===== config.mk =====
export PLATFORM = asap7
export DESIGN_NAME = axis_spi_slave
export DESIGN_NICKNAME = d
export VERILOG_FILES = /design/src/rtl/axis_spi_pkg.sv /design/src/rtl/spi_sync_edge.sv /design/src/rtl/axis_spi_slave.sv
export SDC_FILE = /design/constraint.sdc
export NUM_CORES = 1
export LEC_CHECK = 0
export BUFFER_PORTS_ARGS = -buffer_cell BUFx2_ASAP7_75t_R
export CAP_MARGIN = 0
export CORE_MARGIN = 1
export CORE_UTILIZATION = 49
export CORNER = WC
export CTS_BUF_LIST = BUFx4_ASAP7_75t_R BUFx8_ASAP7_75t_R
export DETAILED_ROUTE_END_ITERATION = 10
export PLACE_DENSITY = 0.74
export SLEW_MARGIN = 20
export SYNTH_ARGS = -nofsm -noshare
export SYNTH_HDL_FRONTEND = slang
export SYNTH_SLANG_ARGS = --single-unit

===== constraint.sdc =====
# times in ps, capacitances in fF
create_clock -name clk_i -period 402 [get_ports clk_i]
set_clock_uncertainty 20 [all_clocks]
set_input_delay 80.4 -clock clk_i [delete_from_list [all_inputs] [get_ports clk_i]]
set_output_delay 80.4 -clock clk_i [all_outputs]
set_load 2 [all_outputs]

===== src/rtl/axis_spi_pkg.sv =====
// Shared SPI definitions for the AXI-Stream SPI master/slave pair.
package axis_spi_pkg;

    typedef enum logic [1:0] {
        SPI_MODE_0 = 2'd0,
        SPI_MODE_1 = 2'd1,
        SPI_MODE_2 = 2'd2,
        SPI_MODE_3 = 2'd3
    } spi_mode_t;

    localparam int unsigned SYNC_STAGES = 2;

    function automatic logic cpol(spi_mode_t mode);
        logic [1:0] m;
        m = mode;
        return m[1];
    endfunction

    function automatic logic cpha(spi_mode_t mode);
        logic [1:0] m;
        m = mode;
        return m[0];
    endfunction

endpackage


===== src/rtl/spi_sync_edge.sv =====
// Multi-stage synchroniser for an asynchronous input with registered
// single-cycle rise/fall pulses.
module spi_sync_edge
    import axis_spi_pkg::*;
#(
    parameter int unsigned STAGES = SYNC_STAGES
) (
    input  logic clk_i,
    input  logic rst_i,
    input  logic d_i,
    output logic rise_o,
    output logic fall_o
);

    logic [STAGES-1:0] sync_q;
    logic              prev_q;

    // Chain and history stay out of reset so a level held through reset
    // produces no edge afterwards; only the pulses are cleared.
    always_ff @(posedge clk_i) begin
        sync_q <= {sync_q[STAGES-2:0], d_i};
        prev_q <= sync_q[STAGES-1];
    end

    always_ff @(posedge clk_i) begin
        if (rst_i) begin
            rise_o <= 1'b0;
            fall_o <= 1'b0;
        end else begin
            rise_o <= sync_q[STAGES-1] & ~prev_q;
            fall_o <= ~sync_q[STAGES-1] & prev_q;
        end
    end

endmodule


===== src/rtl/axis_spi_slave.sv =====
// SPI slave endpoint: oversampled SCLK/CS/MOSI, MOSI words to an AXIS master
// port, MISO words from an AXIS slave port through a one-entry holding register.
module axis_spi_slave
    import axis_spi_pkg::*;
#(
    parameter int unsigned               SPI_MODE   = 0,
    parameter int unsigned               DATA_WIDTH = 8,
    parameter logic [DATA_WIDTH-1:0]     DUMMY_WORD = '0
) (
    input  logic                  clk_i,
    input  logic                  rst_i,
    input  logic                  spi_clk_i,
    input  logic                  spi_cs_i,
    input  logic                  spi_mosi_i,
    output logic                  spi_miso_o,
    output logic                  spi_miso_oe_o,
    input  logic [DATA_WIDTH-1:0] s_axis_tdata,
    input  logic                  s_axis_tvalid,
    output logic                  s_axis_tready,
    output logic [DATA_WIDTH-1:0] m_axis_tdata,
    output logic                  m_axis_tvalid,
    input  logic                  m_axis_tready,
    output logic                  underrun_o,
    output logic                  overrun_o
);

    localparam spi_mode_t   MODE  = spi_mode_t'(SPI_MODE[1:0]);
    localparam logic        CPOL  = cpol(MODE);
    localparam logic        CPHA  = cpha(MODE);
    localparam int unsigned CNT_W = $clog2(DATA_WIDTH);
    localparam logic [CNT_W-1:0] LAST_BIT = CNT_W'(DATA_WIDTH - 1);

    typedef enum logic {
        ST_IDLE,
        ST_ACTIVE
    } state_t;

    logic sclk_rise, sclk_fall, cs_rise, cs_fall;
    logic [SYNC_STAGES-1:0] mosi_sync_q;
    logic mosi_s;

    spi_sync_edge #(.STAGES(SYNC_STAGES)) u_sclk_sync (
        .clk_i  (clk_i),
        .rst_i  (rst_i),
        .d_i    (spi_clk_i),
        .rise_o (sclk_rise),
        .fall_o (sclk_fall)
    );

    spi_sync_edge #(.STAGES(SYNC_STAGES)) u_cs_sync (
        .clk_i  (clk_i),
        .rst_i  (rst_i),
        .d_i    (spi_cs_i),
        .rise_o (cs_rise),
        .fall_o (cs_fall)
    );

    always_ff @(posedge clk_i) begin
        mosi_sync_q <= {mosi_sync_q[SYNC_STAGES-2:0], spi_mosi_i};
    end
    assign mosi_s = mosi_sync_q[SYNC_STAGES-1];

    logic lead_edge, trail_edge, sample_edge, shift_edge;
    assign lead_edge   = CPOL ? sclk_fall : sclk_rise;
    assign trail_edge  = CPOL ? sclk_rise : sclk_fall;
    assign sample_edge = CPHA ? trail_edge : lead_edge;
    assign shift_edge  = CPHA ? lead_edge  : trail_edge;

    state_t                state_q, state_d;
    logic                  start_frame, end_frame, sample_en, shift_en;
    logic [CNT_W-1:0]      bit_cnt_q;
    logic [DATA_WIDTH-1:0] rx_shift_q, tx_shift_q, hold_data_q, m_tdata_q;
    logic                  hold_valid_q, ready_en_q, miso_q;
    logic                  m_tvalid_q, underrun_q, overrun_q;
    logic                  word_done, tx_load, tx_hs;
    logic [DATA_WIDTH-1:0] load_word, rx_word;

    always_ff @(posedge clk_i) begin
        if (rst_i) state_q <= ST_IDLE;
        else       state_q <= state_d;
    end

    always_comb begin
        state_d     = state_q;
        start_frame = 1'b0;
        end_frame   = 1'b0;
        sample_en   = 1'b0;
        shift_en    = 1'b0;
        case (state_q)
            ST_IDLE: begin
                if (cs_fall) begin
                    state_d     = ST_ACTIVE;
                    start_frame = 1'b1;
                end
            end
            ST_ACTIVE: begin
                if (cs_rise) begin
                    state_d   = ST_IDLE;
                    end_frame = 1'b1;
                end else begin
                    sample_en = sample_edge;
                    shift_en  = shift_edge;
                end
            end
            default: state_d = ST_IDLE;
        endcase
    end

    assign word_done = sample_en && (bit_cnt_q == LAST_BIT);
    assign tx_load   = start_frame || word_done;
    assign tx_hs     = s_axis_tvalid && s_axis_tready;
    assign load_word = hold_valid_q ? hold_data_q : DUMMY_WORD;
    assign rx_word   = {rx_shift_q[DATA_WIDTH-2:0], mosi_s};

    always_ff @(posedge clk_i) begin
        if (rst_i) begin
            ready_en_q   <= 1'b0;
            hold_valid_q <= 1'b0;
            hold_data_q  <= '0;
            tx_shift_q   <= '0;
            miso_q       <= 1'b0;
            rx_shift_q   <= '0;
            bit_cnt_q    <= '0;
            m_tdata_q    <= '0;
            m_tvalid_q   <= 1'b0;
            underrun_q   <= 1'b0;
            overrun_q    <= 1'b0;
        end else begin
            ready_en_q <= 1'b1;
            underrun_q <= tx_load && !hold_valid_q;
            overrun_q  <= word_done && m_tvalid_q && !m_axis_tready;

            // A load consumes the current entry; a same-cycle handshake refills it.
            if (tx_load)    hold_valid_q <= tx_hs;
            else if (tx_hs) hold_valid_q <= 1'b1;
            if (tx_hs)      hold_data_q  <= s_axis_tdata;

            if (end_frame) begin
                miso_q     <= 1'b0;
                tx_shift_q <= '0;
            end else if (tx_load) begin
                if (start_frame && !CPHA) begin
                    miso_q     <= load_word[DATA_WIDTH-1];
                    tx_shift_q <= load_word << 1;
                end else begin
                    tx_shift_q <= load_word;
                end
            end else if (shift_en) begin
                miso_q     <= tx_shift_q[DATA_WIDTH-1];
                tx_shift_q <= tx_shift_q << 1;
            end

            if (end_frame) begin
                bit_cnt_q  <= '0;
                rx_shift_q <= '0;
            end else if (sample_en) begin
                rx_shift_q <= rx_word;
                bit_cnt_q  <= word_done ? '0 : bit_cnt_q + 1'b1;
            end

            if (word_done && (!m_tvalid_q || m_axis_tready)) begin
                m_tdata_q  <= rx_word;
                m_tvalid_q <= 1'b1;
            end else if (m_axis_tready) begin
                m_tvalid_q <= 1'b0;
            end
        end
    end

    assign spi_miso_o    = miso_q;
    assign spi_miso_oe_o = (state_q == ST_ACTIVE);
    assign s_axis_tready = ready_en_q && !hold_valid_q;
    assign m_axis_tdata  = m_tdata_q;
    assign m_axis_tvalid = m_tvalid_q;
    assign underrun_o    = underrun_q;
    assign overrun_o     = overrun_q;

endmodule


===== asap7_excerpts/config.mk =====
# From asap7/config.mk (excerpt)
# A value set with ?= is a default, which the design's own settings replace.
export DONT_USE_CELLS          = *x1p*_ASAP7* *xp*_ASAP7*
export DONT_USE_CELLS          += SDF* ICG*
export MIN_ROUTING_LAYER       ?= M2
export MIN_CLK_ROUTING_LAYER   ?= M4
export MAX_ROUTING_LAYER       ?= M7

===== asap7_excerpts/tech.lef =====
# From asap7/lef/asap7_tech_1x_201209.lef (excerpt)
LAYER M1
  TYPE ROUTING ;
  DIRECTION VERTICAL ;
  PITCH 0.036 ;
  WIDTH 0.018 ;
END M1
LAYER M2
  TYPE ROUTING ;
  DIRECTION HORIZONTAL ;
  WIDTH 0.018 ;
  PITCH 0.045 0.036 ;
END M2
LAYER M3
  TYPE ROUTING ;
  DIRECTION VERTICAL ;
  PITCH 0.036 ;
  WIDTH 0.018 ;
END M3
LAYER M4
  TYPE ROUTING ;
  DIRECTION HORIZONTAL ;
  PITCH 0.048 ;
  WIDTH 0.024 ;
END M4
LAYER M5
  TYPE ROUTING ;
  DIRECTION VERTICAL ;
  PITCH 0.048 ;
  WIDTH 0.024 ;
END M5
LAYER M6
  TYPE ROUTING ;
  DIRECTION HORIZONTAL ;
  PITCH 0.064 ;
  WIDTH 0.032 ;
END M6
LAYER M7
  TYPE ROUTING ;
  DIRECTION VERTICAL ;
  PITCH 0.064 ;
  WIDTH 0.032 ;
  TYPE ROUTING ;
  DIRECTION VERTICAL ;
END M7
# From asap7/lef/asap7sc7p5t_28_R_1x_220121a.lef (excerpt)
SITE asap7sc7p5t
  CLASS CORE ;
  SIZE 0.054 BY 0.270 ;
END asap7sc7p5t

===== asap7_excerpts/setRC.tcl =====
# From asap7/setRC.tcl (excerpt)
# kohm/um and fF/um, for estimates until the routed wires are extracted.
set_layer_rc -layer M2 -resistance 4.62311E-02 -capacitance 1.84542E-01
set_layer_rc -layer M3 -resistance 3.63251E-02 -capacitance 1.53955E-01
set_layer_rc -layer M4 -resistance 2.03083E-02 -capacitance 1.89434E-01
set_layer_rc -layer M5 -resistance 1.93005E-02 -capacitance 1.71593E-01
set_layer_rc -layer M6 -resistance 1.18619E-02 -capacitance 1.76146E-01
set_layer_rc -layer M7 -resistance 1.25311E-02 -capacitance 1.47030E-01
set_wire_rc -signal -resistance 3.23151E-02 -capacitance 1.73323E-01
set_wire_rc -clock -resistance 5.13971E-02 -capacitance 1.44549E-01

===== asap7_excerpts/cells.lib =====
/* An excerpt, not the whole library; the values are those that the flow read. It holds, for a
   selection of cell families, the type with the most instances after synthesis (run 1). Some cells
   of the worst setup path after synthesis (run 1) are included. Delay tables are given for some
   arcs of that path, cut to the rows and columns near its slews and loads. Where several tables fit
   an arc's edges, the slowest sets its delay; tables that set no delay on this path are left out.
   The other tables are samples, cut to their first index points. Units and nominal conditions, the
   same in each file, are given once. Everything else is left out. */
/* asap7/lib/NLDM/asap7sc7p5t_AO_RVT_SS_nldm_211120.lib.gz */
library (asap7sc7p5t_AO_RVT_SS_nldm_211120) {
  delay_model : table_lookup;
  capacitive_load_unit (1,ff);
  leakage_power_unit : "1pW";
  time_unit : "1ps";
  voltage_unit : "1V";
  input_threshold_pct_fall : 50;
  input_threshold_pct_rise : 50;
  nom_temperature : 100;
  nom_voltage : 0.63;
  output_threshold_pct_fall : 50;
  output_threshold_pct_rise : 50;
  slew_lower_threshold_pct_fall : 10;
  slew_lower_threshold_pct_rise : 10;
  slew_upper_threshold_pct_fall : 90;
  slew_upper_threshold_pct_rise : 90;
  operating_conditions (PVT_0P63V_100C) {
    process : 1;
    temperature : 100;
    voltage : 0.63;
  }
  lu_table_template (delay_template_7x7_x1) {
    variable_1 : input_net_transition;
    variable_2 : total_output_net_capacitance;
  }
  cell (AO21x1_ASAP7_75t_R) {
    area : 0.08748;
    pin (Y) {
      direction : output;
      function : "(A1 * A2) + (B)";
      timing () {
        related_pin : "A2";
        timing_sense : positive_unate;
        timing_type : combinational;
        cell_fall (delay_template_7x7_x1) {
          index_1 ("10, 20, 40, 80");
          index_2 ("1.44, 2.88, 5.76");
          values ( \
            "34.3991, 42.2846, 56.7174", \
            "37.2763, 45.1823, 59.6192", \
            "42.9665, 50.8931, 65.2625", \
            "51.1757, 59.4184, 74.1947" \
          );
        }
      }
    }
    pin (A1) {
      direction : input;
      capacitance : 0.514506;
      rise_capacitance : 0.514506;
      fall_capacitance : 0.50706;
    }
    pin (A2) {
      direction : input;
      capacitance : 0.528252;
      rise_capacitance : 0.528014;
      fall_capacitance : 0.528252;
    }
    pin (B) {
      direction : input;
      capacitance : 0.529141;
      rise_capacitance : 0.525341;
      fall_capacitance : 0.529141;
    }
  }
}
/* asap7/lib/NLDM/asap7sc7p5t_INVBUF_RVT_SS_nldm_220122.lib.gz */
library (asap7sc7p5t_INVBUF_RVT_SS_nldm_211120) {
  lu_table_template (delay_template_7x7_x1) {
    variable_1 : input_net_transition;
    variable_2 : total_output_net_capacitance;
  }
  cell (BUFx2_ASAP7_75t_R) {
    area : 0.0729;
    leakage_power () {
      value : 1885.9;
    }
    pin (Y) {
      direction : output;
      function : "A";
      timing () {
        related_pin : "A";
        timing_sense : positive_unate;
        timing_type : combinational;
        cell_fall (delay_template_7x7_x1) {
          index_1 ("20, 40");
          index_2 ("5.76, 11.52, 23.04");
          values ( \
            "45.5072, 60.0092, 88.1342", \
            "52.5143, 66.8659, 94.9252" \
          );
        }
      }
    }
    pin (A) {
      direction : input;
      capacitance : 0.5065;
      rise_capacitance : 0.5065;
      fall_capacitance : 0.506375;
    }
  }
  cell (BUFx4f_ASAP7_75t_R) {
    area : 0.11664;
    pin (Y) {
      direction : output;
      function : "A";
      timing () {
        related_pin : "A";
        timing_sense : positive_unate;
        timing_type : combinational;
        cell_rise (delay_template_7x7_x1) {
          index_1 ("20, 40, 80");
          index_2 ("2.88, 5.76, 11.52, 23.04");
          values ( \
            "28.7591, 34.0013, 43.5841, 62.3185", \
            "35.4443, 40.6857, 50.2583, 69.0199", \
            "44.9828, 50.3963, 60.1132, 78.9645" \
          );
        }
      }
    }
    pin (A) {
      direction : input;
      capacitance : 0.948612;
      rise_capacitance : 0.948612;
      fall_capacitance : 0.947817;
    }
  }
  cell (INVx1_ASAP7_75t_R) {
    area : 0.04374;
    leakage_power () {
      value : 707.158;
    }
    pin (Y) {
      direction : output;
      function : "!A";
    }
    pin (A) {
      direction : input;
      capacitance : 0.578766;
      rise_capacitance : 0.578766;
      fall_capacitance : 0.578112;
    }
  }
  cell (INVx3_ASAP7_75t_R) {
    area : 0.0729;
    pin (Y) {
      direction : output;
      function : "!A";
      timing () {
        related_pin : "A";
        timing_sense : negative_unate;
        timing_type : combinational;
        cell_fall (delay_template_7x7_x1) {
          index_1 ("10, 20, 40");
          index_2 ("5.76, 11.52");
          values ( \
            "15.5199, 24.868", \
            "19.3142, 28.6378", \
            "26.2252, 36.3408" \
          );
        }
      }
    }
    pin (A) {
      direction : input;
      capacitance : 1.64217;
      rise_capacitance : 1.64217;
      fall_capacitance : 1.6398;
    }
  }
}
/* asap7/lib/NLDM/asap7sc7p5t_OA_RVT_SS_nldm_211120.lib.gz */
library (asap7sc7p5t_OA_RVT_SS_nldm_211120) {
  lu_table_template (delay_template_7x7_x1) {
    variable_1 : input_net_transition;
    variable_2 : total_output_net_capacitance;
  }
  cell (OA211x2_ASAP7_75t_R) {
    area : 0.11664;
    leakage_power () {
      value : 2244.72;
    }
    pin (Y) {
      direction : output;
      function : "(A1 * B * C) + (A2 * B * C)";
    }
    pin (A1) {
      direction : input;
      capacitance : 0.452518;
      rise_capacitance : 0.450054;
      fall_capacitance : 0.452518;
    }
    pin (A2) {
      direction : input;
      capacitance : 0.481403;
      rise_capacitance : 0.481403;
      fall_capacitance : 0.480953;
    }
    pin (B) {
      direction : input;
      capacitance : 0.364942;
      rise_capacitance : 0.364942;
      fall_capacitance : 0.359935;
    }
    pin (C) {
      direction : input;
      capacitance : 0.375156;
      rise_capacitance : 0.375156;
      fall_capacitance : 0.368269;
    }
  }
  cell (OAI21x1_ASAP7_75t_R) {
    area : 0.11664;
    pin (Y) {
      direction : output;
      function : "(!A1 * !A2) + (!B)";
      timing () {
        related_pin : "B";
        timing_sense : negative_unate;
        timing_type : combinational;
        when : "(!A1 * A2)";
        cell_rise (delay_template_7x7_x1) {
          index_1 ("20, 40");
          index_2 ("0.72, 1.44, 2.88");
          values ( \
            "13.127, 16.0985, 20.9088", \
            "17.3281, 21.4782, 27.9025" \
          );
        }
      }
    }
    pin (A1) {
      direction : input;
      capacitance : 1.02824;
      rise_capacitance : 1.02824;
      fall_capacitance : 1.01848;
    }
    pin (A2) {
      direction : input;
      capacitance : 0.874367;
      rise_capacitance : 0.874367;
      fall_capacitance : 0.872499;
    }
    pin (B) {
      direction : input;
      capacitance : 1.16756;
      rise_capacitance : 1.16664;
      fall_capacitance : 1.16756;
    }
  }
}
/* asap7/lib/NLDM/asap7sc7p5t_SEQ_RVT_SS_nldm_220123.lib */
library (asap7sc7p5t_SEQ_RVT_SS_nldm_220123) {
  lu_table_template (delay_template_7x7) {
    variable_1 : input_net_transition;
    variable_2 : total_output_net_capacitance;
  }
  power_lut_template (passive_power_template_7x1) {
    variable_1 : input_transition_time;
  }
  cell (DFFHQNx1_ASAP7_75t_R) {
    area : 0.2916;
    leakage_power () {
      value : 3148.24;
    }
    pin (QN) {
      direction : output;
      function : "IQN";
      timing () {
        related_pin : "CLK";
        timing_sense : non_unate;
        timing_type : rising_edge;
        cell_rise (delay_template_7x7) {
          index_1 ("5, 10");
          index_2 ("1.44, 2.88, 5.76");
          values ( \
            "76.5347, 89.0468, 110.158", \
            "78.3365, 90.8545, 111.962" \
          );
        }
      }
    }
    pin (CLK) {
      direction : input;
      capacitance : 0.446638;
      rise_capacitance : 0.446567;
      fall_capacitance : 0.446638;
      internal_power () {
        when : "(!D * !QN)";
        fall_power (passive_power_template_7x1) {
          index_1 ("5, 10, 20");
          values ( \
            "0.451302, 0.449199, 0.445102" \
          );
        }
      }
    }
    pin (D) {
      direction : input;
      capacitance : 0.524726;
      rise_capacitance : 0.524726;
      fall_capacitance : 0.518657;
    }
    ff (IQN,IQNN) {
      clocked_on : "CLK";
      next_state : "!D";
    }
  }
}
/* asap7/lib/NLDM/asap7sc7p5t_SIMPLE_RVT_SS_nldm_211120.lib.gz */
library (asap7sc7p5t_SIMPLE_RVT_SS_nldm_211120) {
  lu_table_template (delay_template_7x7_x1) {
    variable_1 : input_net_transition;
    variable_2 : total_output_net_capacitance;
  }
  cell (NAND2x1_ASAP7_75t_R) {
    area : 0.08748;
    leakage_power () {
      value : 1019.9;
    }
    pin (Y) {
      direction : output;
      function : "(!A) + (!B)";
    }
    pin (A) {
      direction : input;
      capacitance : 0.924899;
      rise_capacitance : 0.924899;
      fall_capacitance : 0.89242;
    }
    pin (B) {
      direction : input;
      capacitance : 0.924444;
      rise_capacitance : 0.924352;
      fall_capacitance : 0.924444;
    }
  }
  cell (OR5x1_ASAP7_75t_R) {
    area : 0.11664;
    pin (Y) {
      direction : output;
      function : "(A) + (B) + (C) + (D) + (E)";
      timing () {
        related_pin : "C";
        timing_sense : positive_unate;
        timing_type : combinational;
        cell_fall (delay_template_7x7_x1) {
          index_1 ("20, 40, 80");
          index_2 ("0.72, 1.44, 2.88");
          values ( \
            "70.1291, 77.1945, 88.3659", \
            "73.5133, 80.5999, 91.7795", \
            "80.0134, 87.1486, 98.3086" \
          );
        }
      }
    }
    pin (A) {
      direction : input;
      capacitance : 0.483058;
      rise_capacitance : 0.483058;
      fall_capacitance : 0.480976;
    }
    pin (B) {
      direction : input;
      capacitance : 0.434739;
      rise_capacitance : 0.428503;
      fall_capacitance : 0.434739;
    }
    pin (C) {
      direction : input;
      capacitance : 0.433194;
      rise_capacitance : 0.425076;
      fall_capacitance : 0.433194;
    }
    pin (D) {
      direction : input;
      capacitance : 0.434474;
      rise_capacitance : 0.424912;
      fall_capacitance : 0.434474;
    }
    pin (E) {
      direction : input;
      capacitance : 0.47167;
      rise_capacitance : 0.461119;
      fall_capacitance : 0.47167;
    }
  }
}

# Word level (Yosys, flattened, before mapping)
# Index checks and enable logic that the tools add are counted.
totals:
  inputBits: 15
  output_inout_bits: 14
  regBits: 53
  wordCells: 73
op_classes:
  n_eq_ne: 2
  n_reduce_logical: 17
  bitwise: 9
  muxes: 23
  add_sub_neg: 1
ops:
  columns: ["cell", "n"]
  rows:
  - ["2-to-1 mux 8 bit", 4]
  - ["2-to-1 mux 1 bit", 17]
  - ["logical AND 1 bit", 7]
  - ["nonzero test 2 bit", 3]
  - ["NOT 1 bit", 5]
  - ["AND 1 bit", 4]
  - ["adder 3 x 1 -> 3 bit, second input constant", 1]
  - ["equality test 3 bit, second input constant", 1]
  - ["zero test 1 bit", 3]
  - ["2-to-1 mux 3 bit", 1]
  - ["logical OR 1 bit", 2]
  - ["!= test 2 bit, second input constant", 1]
  - ["one-hot mux 1 bit (2 select lines)", 1]
  - ["AND reduction 2 bit", 1]
  - ["OR reduction 2 bit", 1]

# Depth between registers and ports, before layout
# Gate-level depths: netlist (run 1).
logic_depth:
  ltp_word: 6
  mapped_depth: 8
  mapped_depth_nobuf: 4

# Cells and area by module
# From an unflattened synthesis (run 1), not the netlist that was laid out.
hier_totals:
  cells_unflattened: 261
  hier_area_um2: 34.394
by_module_without_submodules:
  columns: ["module", "seq_area_each_um2", "cells_each", "n_inst", "area_each_um2"]
  rows:
  - ["axis_spi_slave", 12.539, 235, 1, 30.487]
  - ["spi_sync_edge", 1.458, 13, 2, 1.954]

# Worst setup path before layout (run 1)
# OpenSTA, ideal clock, no wires.
synth_path:
  path_type: "flip-flop to flip-flop"
  from: "reg u_cs_sync.rise_o"
  to: "reg tx_shift_q[6]"
  synth_period_minus_slack_ps: 391.4
  setup_ps: 29.9
  path_buffers: 2
  t_required_ps: 352.1
  path_stages_with_launch: 7
  t_arrival_ps: 341.4
  setup_slack_ps: 10.6
  path_cell_list: "DFFHQNx1 > BUFx4f > INVx3 > AO21x1 > BUFx2 > OR5x1 > OAI21x1"
synth_via:
  elab_chain_cells: 5
  elab_cells_between_ends: 11
  classes_between: "mux: 7; reduce/logical: 4"
synth_lines:
  columns: ["element", "line", "text"]
  rows:
  - ["start, declared", "spi_sync_edge.sv:11", "output logic rise_o,"]
  - ["start signal, assigned", "spi_sync_edge.sv:30", "rise_o <= sync_q[STAGES-1] & ~prev_q;"]
  - ["2-to-1 mux 1 bit", "axis_spi_slave.sv:97", "if (cs_rise) begin"]
  - ["2-to-1 mux 1 bit", "axis_spi_slave.sv:89", "case (state_q)"]
  - ["logical AND 1 bit", "axis_spi_slave.sv:109", "assign word_done = sample_en && (bit_cnt_q == LAST_BIT);"]
  - ["logical OR 1 bit", "axis_spi_slave.sv:110", "assign tx_load = start_frame || word_done;"]
  - ["2-to-1 mux 8 bit or nonzero test 2 bit (tied branches)", null, null]
  - ["end signal, assigned", "axis_spi_slave.sv:144", "tx_shift_q <= load_word << 1;"]
  - ["end signal, assigned", "axis_spi_slave.sv:146", "tx_shift_q <= load_word;"]
  - ["end signal, assigned", "axis_spi_slave.sv:150", "tx_shift_q <= tx_shift_q << 1;"]
  - ["end, declared", "axis_spi_slave.sv:72", "logic [DATA_WIDTH-1:0] rx_shift_q, tx_shift_q, hold_data_q, m_tdata_q;"]
# Parallel ways exist; a longest one is shown, timed or not.
# A chain may end at the register's enable or synchronous reset.

# Worst setup path after layout (run 1)
layout_path:
  from: "reg state_q (netlist: spi_miso_oe_o)"
  to: "out spi_miso_oe_o"
layout_lines:
  columns: ["element", "line", "text"]
  rows:
  - ["start, declared", "axis_spi_slave.sv:69", "state_t state_q, state_d;"]
  - ["start signal, assigned", "axis_spi_slave.sv:80", "else state_q <= state_d;"]
  - ["end, declared", "axis_spi_slave.sv:16", "output logic spi_miso_oe_o,"]
# No word-level cell between the ends.

# The excerpt's cells in the synthesized netlist (run 1)
synth_cells_by_type:
  columns: ["lib_cell", "n", "area_um2"]
  rows:
  - ["DFFHQNx1", 53, 15.455]
  - ["INVx1", 37, 1.618]
  - ["BUFx2", 33, 2.406]
  - ["NAND2x1", 25, 2.187]
  - ["OA211x2", 24, 2.799]
  - ["OAI21x1", 6, 0.700]
  - ["OR5x1", 6, 0.700]
  - ["AO21x1", 4, 0.350]
  - ["BUFx4f", 1, 0.117]
  - ["INVx3", 1, 0.073]
  - ["other types (21)", 78, 9.492]
  - ["all cells", 268, 35.896]

# Cell delays on the worst setup path before layout (run 1)
# OpenSTA, ideal clock, no wires.
synth_path_start:
  path_type: "flip-flop to flip-flop"
  launch_clock_arrival_ps: 0.0
synth_arcs:
  columns: ["lib_cell", "arc", "edges", "input_slew_ps", "load_fF", "arc_delay_ps"]
  rows:
  - ["DFFHQNx1", "CLK->QN", "rise->rise", 0.0, 2.37, 82.8]
  - ["BUFx4f", "A->Y", "rise->rise", 51.9, 6.78, 45.3]
  - ["INVx3", "A->Y", "rise->fall", 30.8, 7.04, 25.2]
  - ["AO21x1", "A2->Y", "fall->fall", 29.4, 2.24, 44.3]
  - ["BUFx2", "A->Y", "fall->fall", 29.6, 6.75, 51.4]
  - ["OR5x1", "C->Y", "fall->fall", 40.3, 1.17, 78.0]
  - ["OAI21x1", "B->Y", "fall->rise", 31.2, 0.52, 14.5]
synth_capture:
  t_arrival_ps: 341.4
  t_required_ps: 352.1
  setup_slack_ps: 10.6

==> impl_metrics.tcl, run 1 <==
set metrics [dict create \
    hold_viol 0 \
    reg2reg_depth 4 \
    num_antenna_cells 0 \
    async_flop_share_pct 0 \
    grt_max_degree 21 \
    synth-main-ff-cell "DFFHQNx1" \
    synthesis.nets 283 \
    tightest_slew_ps 196 \
    path_clk_slew_ps 43 \
    dr_total_vias 2204 \
    ys_seq_area_share_pct 43.1 \
    synth_comb_area_leader "compound AO/OA/AOI/OAI gates" \
    yosysWarnings 1 \
    firstDrtPassIters 3 \
    reg2reg_slack_ps 18 \
    grt_setup_unrepaired "no" \
    syn_to_final_growth_pct 7.27 \
    hold_end "m_axis_tvalid" \
    timing.final.ws_setup_ps 16.4 \
    die_y_um 10.6 \
    r2r-end "spi_miso_o" \
    synth_compound_area_share_pct 20.6 \
    status "finished, final reports clean" \
    rows 31 \
    min_period_over_period_pct 95.9 \
    cts.sinks 53 \
    fmax_mhz 2590 \
    p_per_area_mw_per_mm2 5560 \
    wirelength_um 519 \
    yosys_register_bits 53 \
    cellLeakagePower_nw 464 \
    start_util_pct 50.3 \
    cp_max_fo 20 \
    overflow 0 \
    cts_buffers 5 \
    drt-vias-per-instance 6.39 \
    finalNonFillerCells 345 \
    yosys.area_share.adder_pct 0 \
    cp-end-kind "output port" \
    power.total_mw 0.214 \
    post-route-drc-count 0 \
    crit_type "reg -> out" \
    grtUsageTotal_pct 6.09 \
    nFillCells 346 \
    netlist_instances 268 \
    ant_nets 0 \
    core_sq_um 71.4 \
    maxSlewHeadroom_pct 38.7 \
    layout.nets 297 \
    required_ps 302 \
    layout_commonest_cell "DFFHQNx1" \
    yosys.area_share.simple_pct 20.4 \
    post-route-min-period_ps 386 \
    clk_latency_ps 83 \
    place_ws_ps 3.97 \
    wl_per_cell_um 1.50 \
    max_cap_viol_count 0 \
    min_path_cells 3 \
    cts_tree "done" \
    synthTopCellsByArea "DFFHQNx1, OA211x2, BUFx2" \
    grt_pass1_wl_um 905 \
    pin_count 29 \
    setup_violations 0 \
    fin_setup_tns_ps 0 \
    start_kind "register" \
    synth_xor_xnor_area_share_pct 0.447 \
    place_inst 329 \
    worstHoldPathType "in -> reg" \
    portBuffers 28 \
    synth.distinct_cells 31 \
    min_from "rst_i" \
    gp_congestion 0.554 \
    ctsLongestPathBuffers 2 \
    drt_iter0_markers 81 \
    fp.dieW_um 10.6 \
    avgSynthCellArea_sq_um 0.134 \
    final_layout_size_suffix_gt1_share_pct 38.9 \
    fp.dieArea_sq_um 111 \
    syn-cell-area_sq_um 35.9 \
    clockRootBuffer "BUFx4" \
    dp_hpwl_um 372 \
    synth_top_area_cell "DFFHQNx1" \
    irDropWorstVdd_mv 1.64 \
    mostFrequentLayoutCells "DFFHQNx1, BUFx2, INVx1" \
    yosysTopAreaCellShare_pct 43.1 \
    grt_pass1_vias 2129 \
    drv_slew 0 \
    cp.arrival_ps 285 \
    htreeDepth 2 \
    rr_startpoint "spi_miso_oe_o" \
]
registers in the layout (all words and copies together) (netlist names), 2 cells and up:
name / count
hold_data_q: 8
m_axis_tdata: 8
tx_shift_q: 8
rx_shift_q: 7
bit_cnt_q: 3
mosi_sync_q: 2
u_cs_sync.sync_q: 2
u_sclk_sync.sync_q: 2
layout make-up:
type	instances	area, sq um	area share, %
sequential	53	15.5	40.1
multi-input combinational	134	15.0	38.9
timing repair buffer	49	3.62	9.39
inverter	39	1.81	4.70
tap	62	1.81	4.70
clock buffer	6	0.685	1.78
clock inverter	2	0.160	0.417
kinds of logic (layout without fill, tap and decap cells):
family          count (synthesis)  in the layout
buf+inv                        81             96
flops                          53             53
simple gates                   76             76
compound gates                 57             57
xor+xnor                        1              1
synth_stat cells (all sizes together) (2+ instances only):
cell type	n
OAI21	6
AND2	4
AO31	2
AND4	7
OA211	24
AO32	2
INV	39
AOI21	3
OA21	8
OR3	5
NAND2	25
OR4	9
AOI221	2
AO21	4
DFFHQN	53
OR5	6
OR2	4
BUF	42
AND3	13
OA31	5
layer usage:
metal | vias to the layer above | global-route usage [%] | routed length [um]
M7 | - | 0 | 0
M6 | 0 | 0 | 0
M5 | 0 | 2.28 | 17
M4 | 24 | 2.15 | 40
M3 | 94 | 11.1 | 238
M2 | 1167 | 14.4 | 222
M1 | 919 | - | -
critical path: stages (launching register included):
cell and delay, ps:
DFFHQNx1 114, INVx6 42, BUFx2 43
through the flow:
stage	hold WS [ps]	cell area (sq um)	utilization, %
after floorplan	42.6	35.9	-
after global placement	42.7	37.0	51.8
after detailed placement	43.1	37.0	51.8
after CTS	11.1	38.3	53.7
after global routing	10.8	38.5	53.9
final	11.9	38.5	53.9
report_power, final:
part	switching, mW	leakage, nW	internal [mW]
Clock	0.0382	14.0	0.0261
Combinational	0.0106	308	0.0103
Sequential	0.00284	142	0.126
worst max path at each step:
stage,start,depth (start not counted),to
after floorplan,u_cs_sync.rise_o,6,tx_shift_q[6]
after global placement,spi_miso_oe_o,4,tx_shift_q[1]
after detailed placement,spi_miso_oe_o,4,tx_shift_q[1]
after CTS,spi_miso_oe_o,4,tx_shift_q[1]
after global routing,spi_miso_oe_o,2,spi_miso_oe_o
final,spi_miso_oe_o,2,spi_miso_oe_o
timing repair:
| item | 4_1_cts | 5_1_grt |
|---|---|---|
| endpoints found under the hold margin | 4 | 0 |
| setup buffers | 1 | 1 |
| hold buffers | 7 | 0 |
| gates resized for setup | 1 | 3 |
| setup endpoints to repair | 2 | 7 |
Power figures use the tool's default switching activity.
==> run 2, diff against run 1 <==
--- a/config.mk
+++ b/config.mk
@@ -10,7 +10,7 @@
 export CORE_MARGIN = 1
 export CORE_UTILIZATION = 49
 export CORNER = WC
-export CTS_BUF_LIST = BUFx4_ASAP7_75t_R BUFx8_ASAP7_75t_R
+export CTS_BUF_LIST = BUFx16f_ASAP7_75t_R
 export DETAILED_ROUTE_END_ITERATION = 10
 export PLACE_DENSITY = 0.74
 export SLEW_MARGIN = 20
==> impl_metrics.tcl, run 2 (synthesized netlist as in run 1, its figures left out) <==
set metrics [dict create \
    irDropWorstVdd_mv 2.64 \
    power_switching_mw 0.0592 \
    firstDrtPassIters 5 \
    ant_nets 0 \
    dr_total_vias 2145 \
    fp.dieArea_sq_um 111 \
    path_clk_slew_ps 19 \
    cp.arrival_ps 293 \
    start_util_pct 50.3 \
    gp_congestion 0.554 \
    drt-vias-per-instance 6.36 \
    drt_iter0_markers 61 \
    grt_setup_unrepaired "no" \
    maxSlewHeadroom_pct 38.5 \
    share_comb_of_total_power_pct 7.5 \
    rows 31 \
    cts_buffers 5 \
    swShare_pct 22.3 \
    post-route-min-period_ps 393 \
    slowest_delay_ps 111 \
    cts.sinks 53 \
    setup_violations 0 \
    num_antenna_cells 0 \
    start_kind "register" \
    crit_type "reg -> out" \
    fmax_mhz 2540 \
    clk_latency_ps 58 \
    hold_viol 0 \
    cp_slowest_cell "DFFHQNx1" \
    crit_path_end "spi_miso_oe_o" \
    grt_max_degree 17 \
    p_int_mw 0.206 \
    ctsLongestPathBuffers 2 \
    clkPwrFrac_pct 43.4 \
    required_ps 302 \
    cp_max_fo 16 \
    min_period_over_period_pct 97.8 \
    cp-end-kind "output port" \
    syn_to_final_growth_pct 8.16 \
    crit_start "spi_miso_oe_o" \
    min_from "spi_mosi_i" \
    reg2reg_slack_ps 22 \
    p_per_area_mw_per_mm2 6850 \
    place_area_sq_um 37.0 \
    p_seq_share_pct 49.1 \
    fin_area_sq_um 38.8 \
    dp_hpwl_um 372 \
    max_cap_viol_count 0 \
    pin_count 29 \
    fin_setup_tns_ps 0 \
    layout.nets 289 \
    status "finished, final reports clean" \
    layout_commonest_cell "DFFHQNx1" \
    grt_pass1_vias 2085 \
    portBuffers 28 \
    final_layout_size_suffix_gt1_share_pct 36.4 \
    overflow 0 \
    reg2reg_depth 4 \
    grt_pass1_wl_um 906 \
    r2r-end "tx_shift_q[1]" \
    worstHoldPathType "in -> reg" \
    htreeDepth 2 \
    tightest_slew_ps 197 \
    post-route-util_pct 54.4 \
    grtUsageTotal_pct 6.15 \
    clockRootBuffer "BUFx16f" \
    crit_path_cell_trace "INVx6, BUFx3, BUFx2" \
    drv_slew 0 \
    cts_setup_buffers 0 \
    wl_per_cell_um 1.56 \
    mostFrequentLayoutCells "DFFHQNx1, INVx1, BUFx2" \
    post-route-drc-count 0 \
    die_y_um 10.6 \
    rr_startpoint "spi_miso_oe_o" \
    fp.dieW_um 10.6 \
    wirelength_um 527 \
    cts_tree "done" \
    cellLeakagePower_nw 480 \
    core_sq_um 71.4 \
]
## run 2: worst min path at each step
stage / end / cells past startpoint
floorplan: mosi_sync_q[1] / 1
CTS: u_sclk_sync.sync_q[0] / 1
finish: mosi_sync_q[0] / 1
global route: u_sclk_sync.sync_q[0] / 1
detailed placement: mosi_sync_q[1] / 1
global placement: u_sclk_sync.sync_q[1] / 1
## run 2: power groups by stage
stage	logic, mW	registers [mW]	clock network (mW)
6_report	0.0201	0.130	0.115
4_1_cts	0.0200	0.131	0.116
2_1_floorplan	0.0192	0.133	0
3_3_place_gp	0.0198	0.134	0
5_1_grt	0.0211	0.131	0.120
3_5_place_dp	0.0199	0.134	0
## run 2: cell type report
class / count / area, sq um
repair buffers: 41 / 3.05
clock inverters: 3 / 0.219
clock buffers: 5 / 1.60
inverters: 39 / 1.81
fillers: 340 / 32.6
flip-flops and latches: 53 / 15.5
well taps: 62 / 1.81
multi-input cells: 134 / 14.9
## run 2: stage by stage
stage	hold slack [ps]	total power, mW	instances	setup WS [ps]
after detailed placement	43.1	0.154	329	3.97
after floorplan	42.6	0.152	268	10.6
after CTS	6.89	0.267	337	7.07
final	6.19	0.266	337	9.02
after global routing	4.10	0.272	337	1.58
after global placement	42.7	0.153	329	12.2
## run 2: layer usage
metal | wire, um | track usage [%]
M6 | 0 | 0
M5 | 13 | 1.60
M3 | 246 | 11.5
M4 | 44 | 2.59
M2 | 222 | 14.4
M7 | 0 | 0
## run 2: critical path, delay by kind of cell (launching register included)
| family | cells | cell delay (ps) |
|---|---|---|
| flops | 1 | 111 |
| buf+inv | 3 | 122 |
## run 2: repair_timing
action | in CTS | in global routing
hold buffers | 0 | 0
resized for setup | 0 | 1
endpoints found under the setup margin | 0 | 2
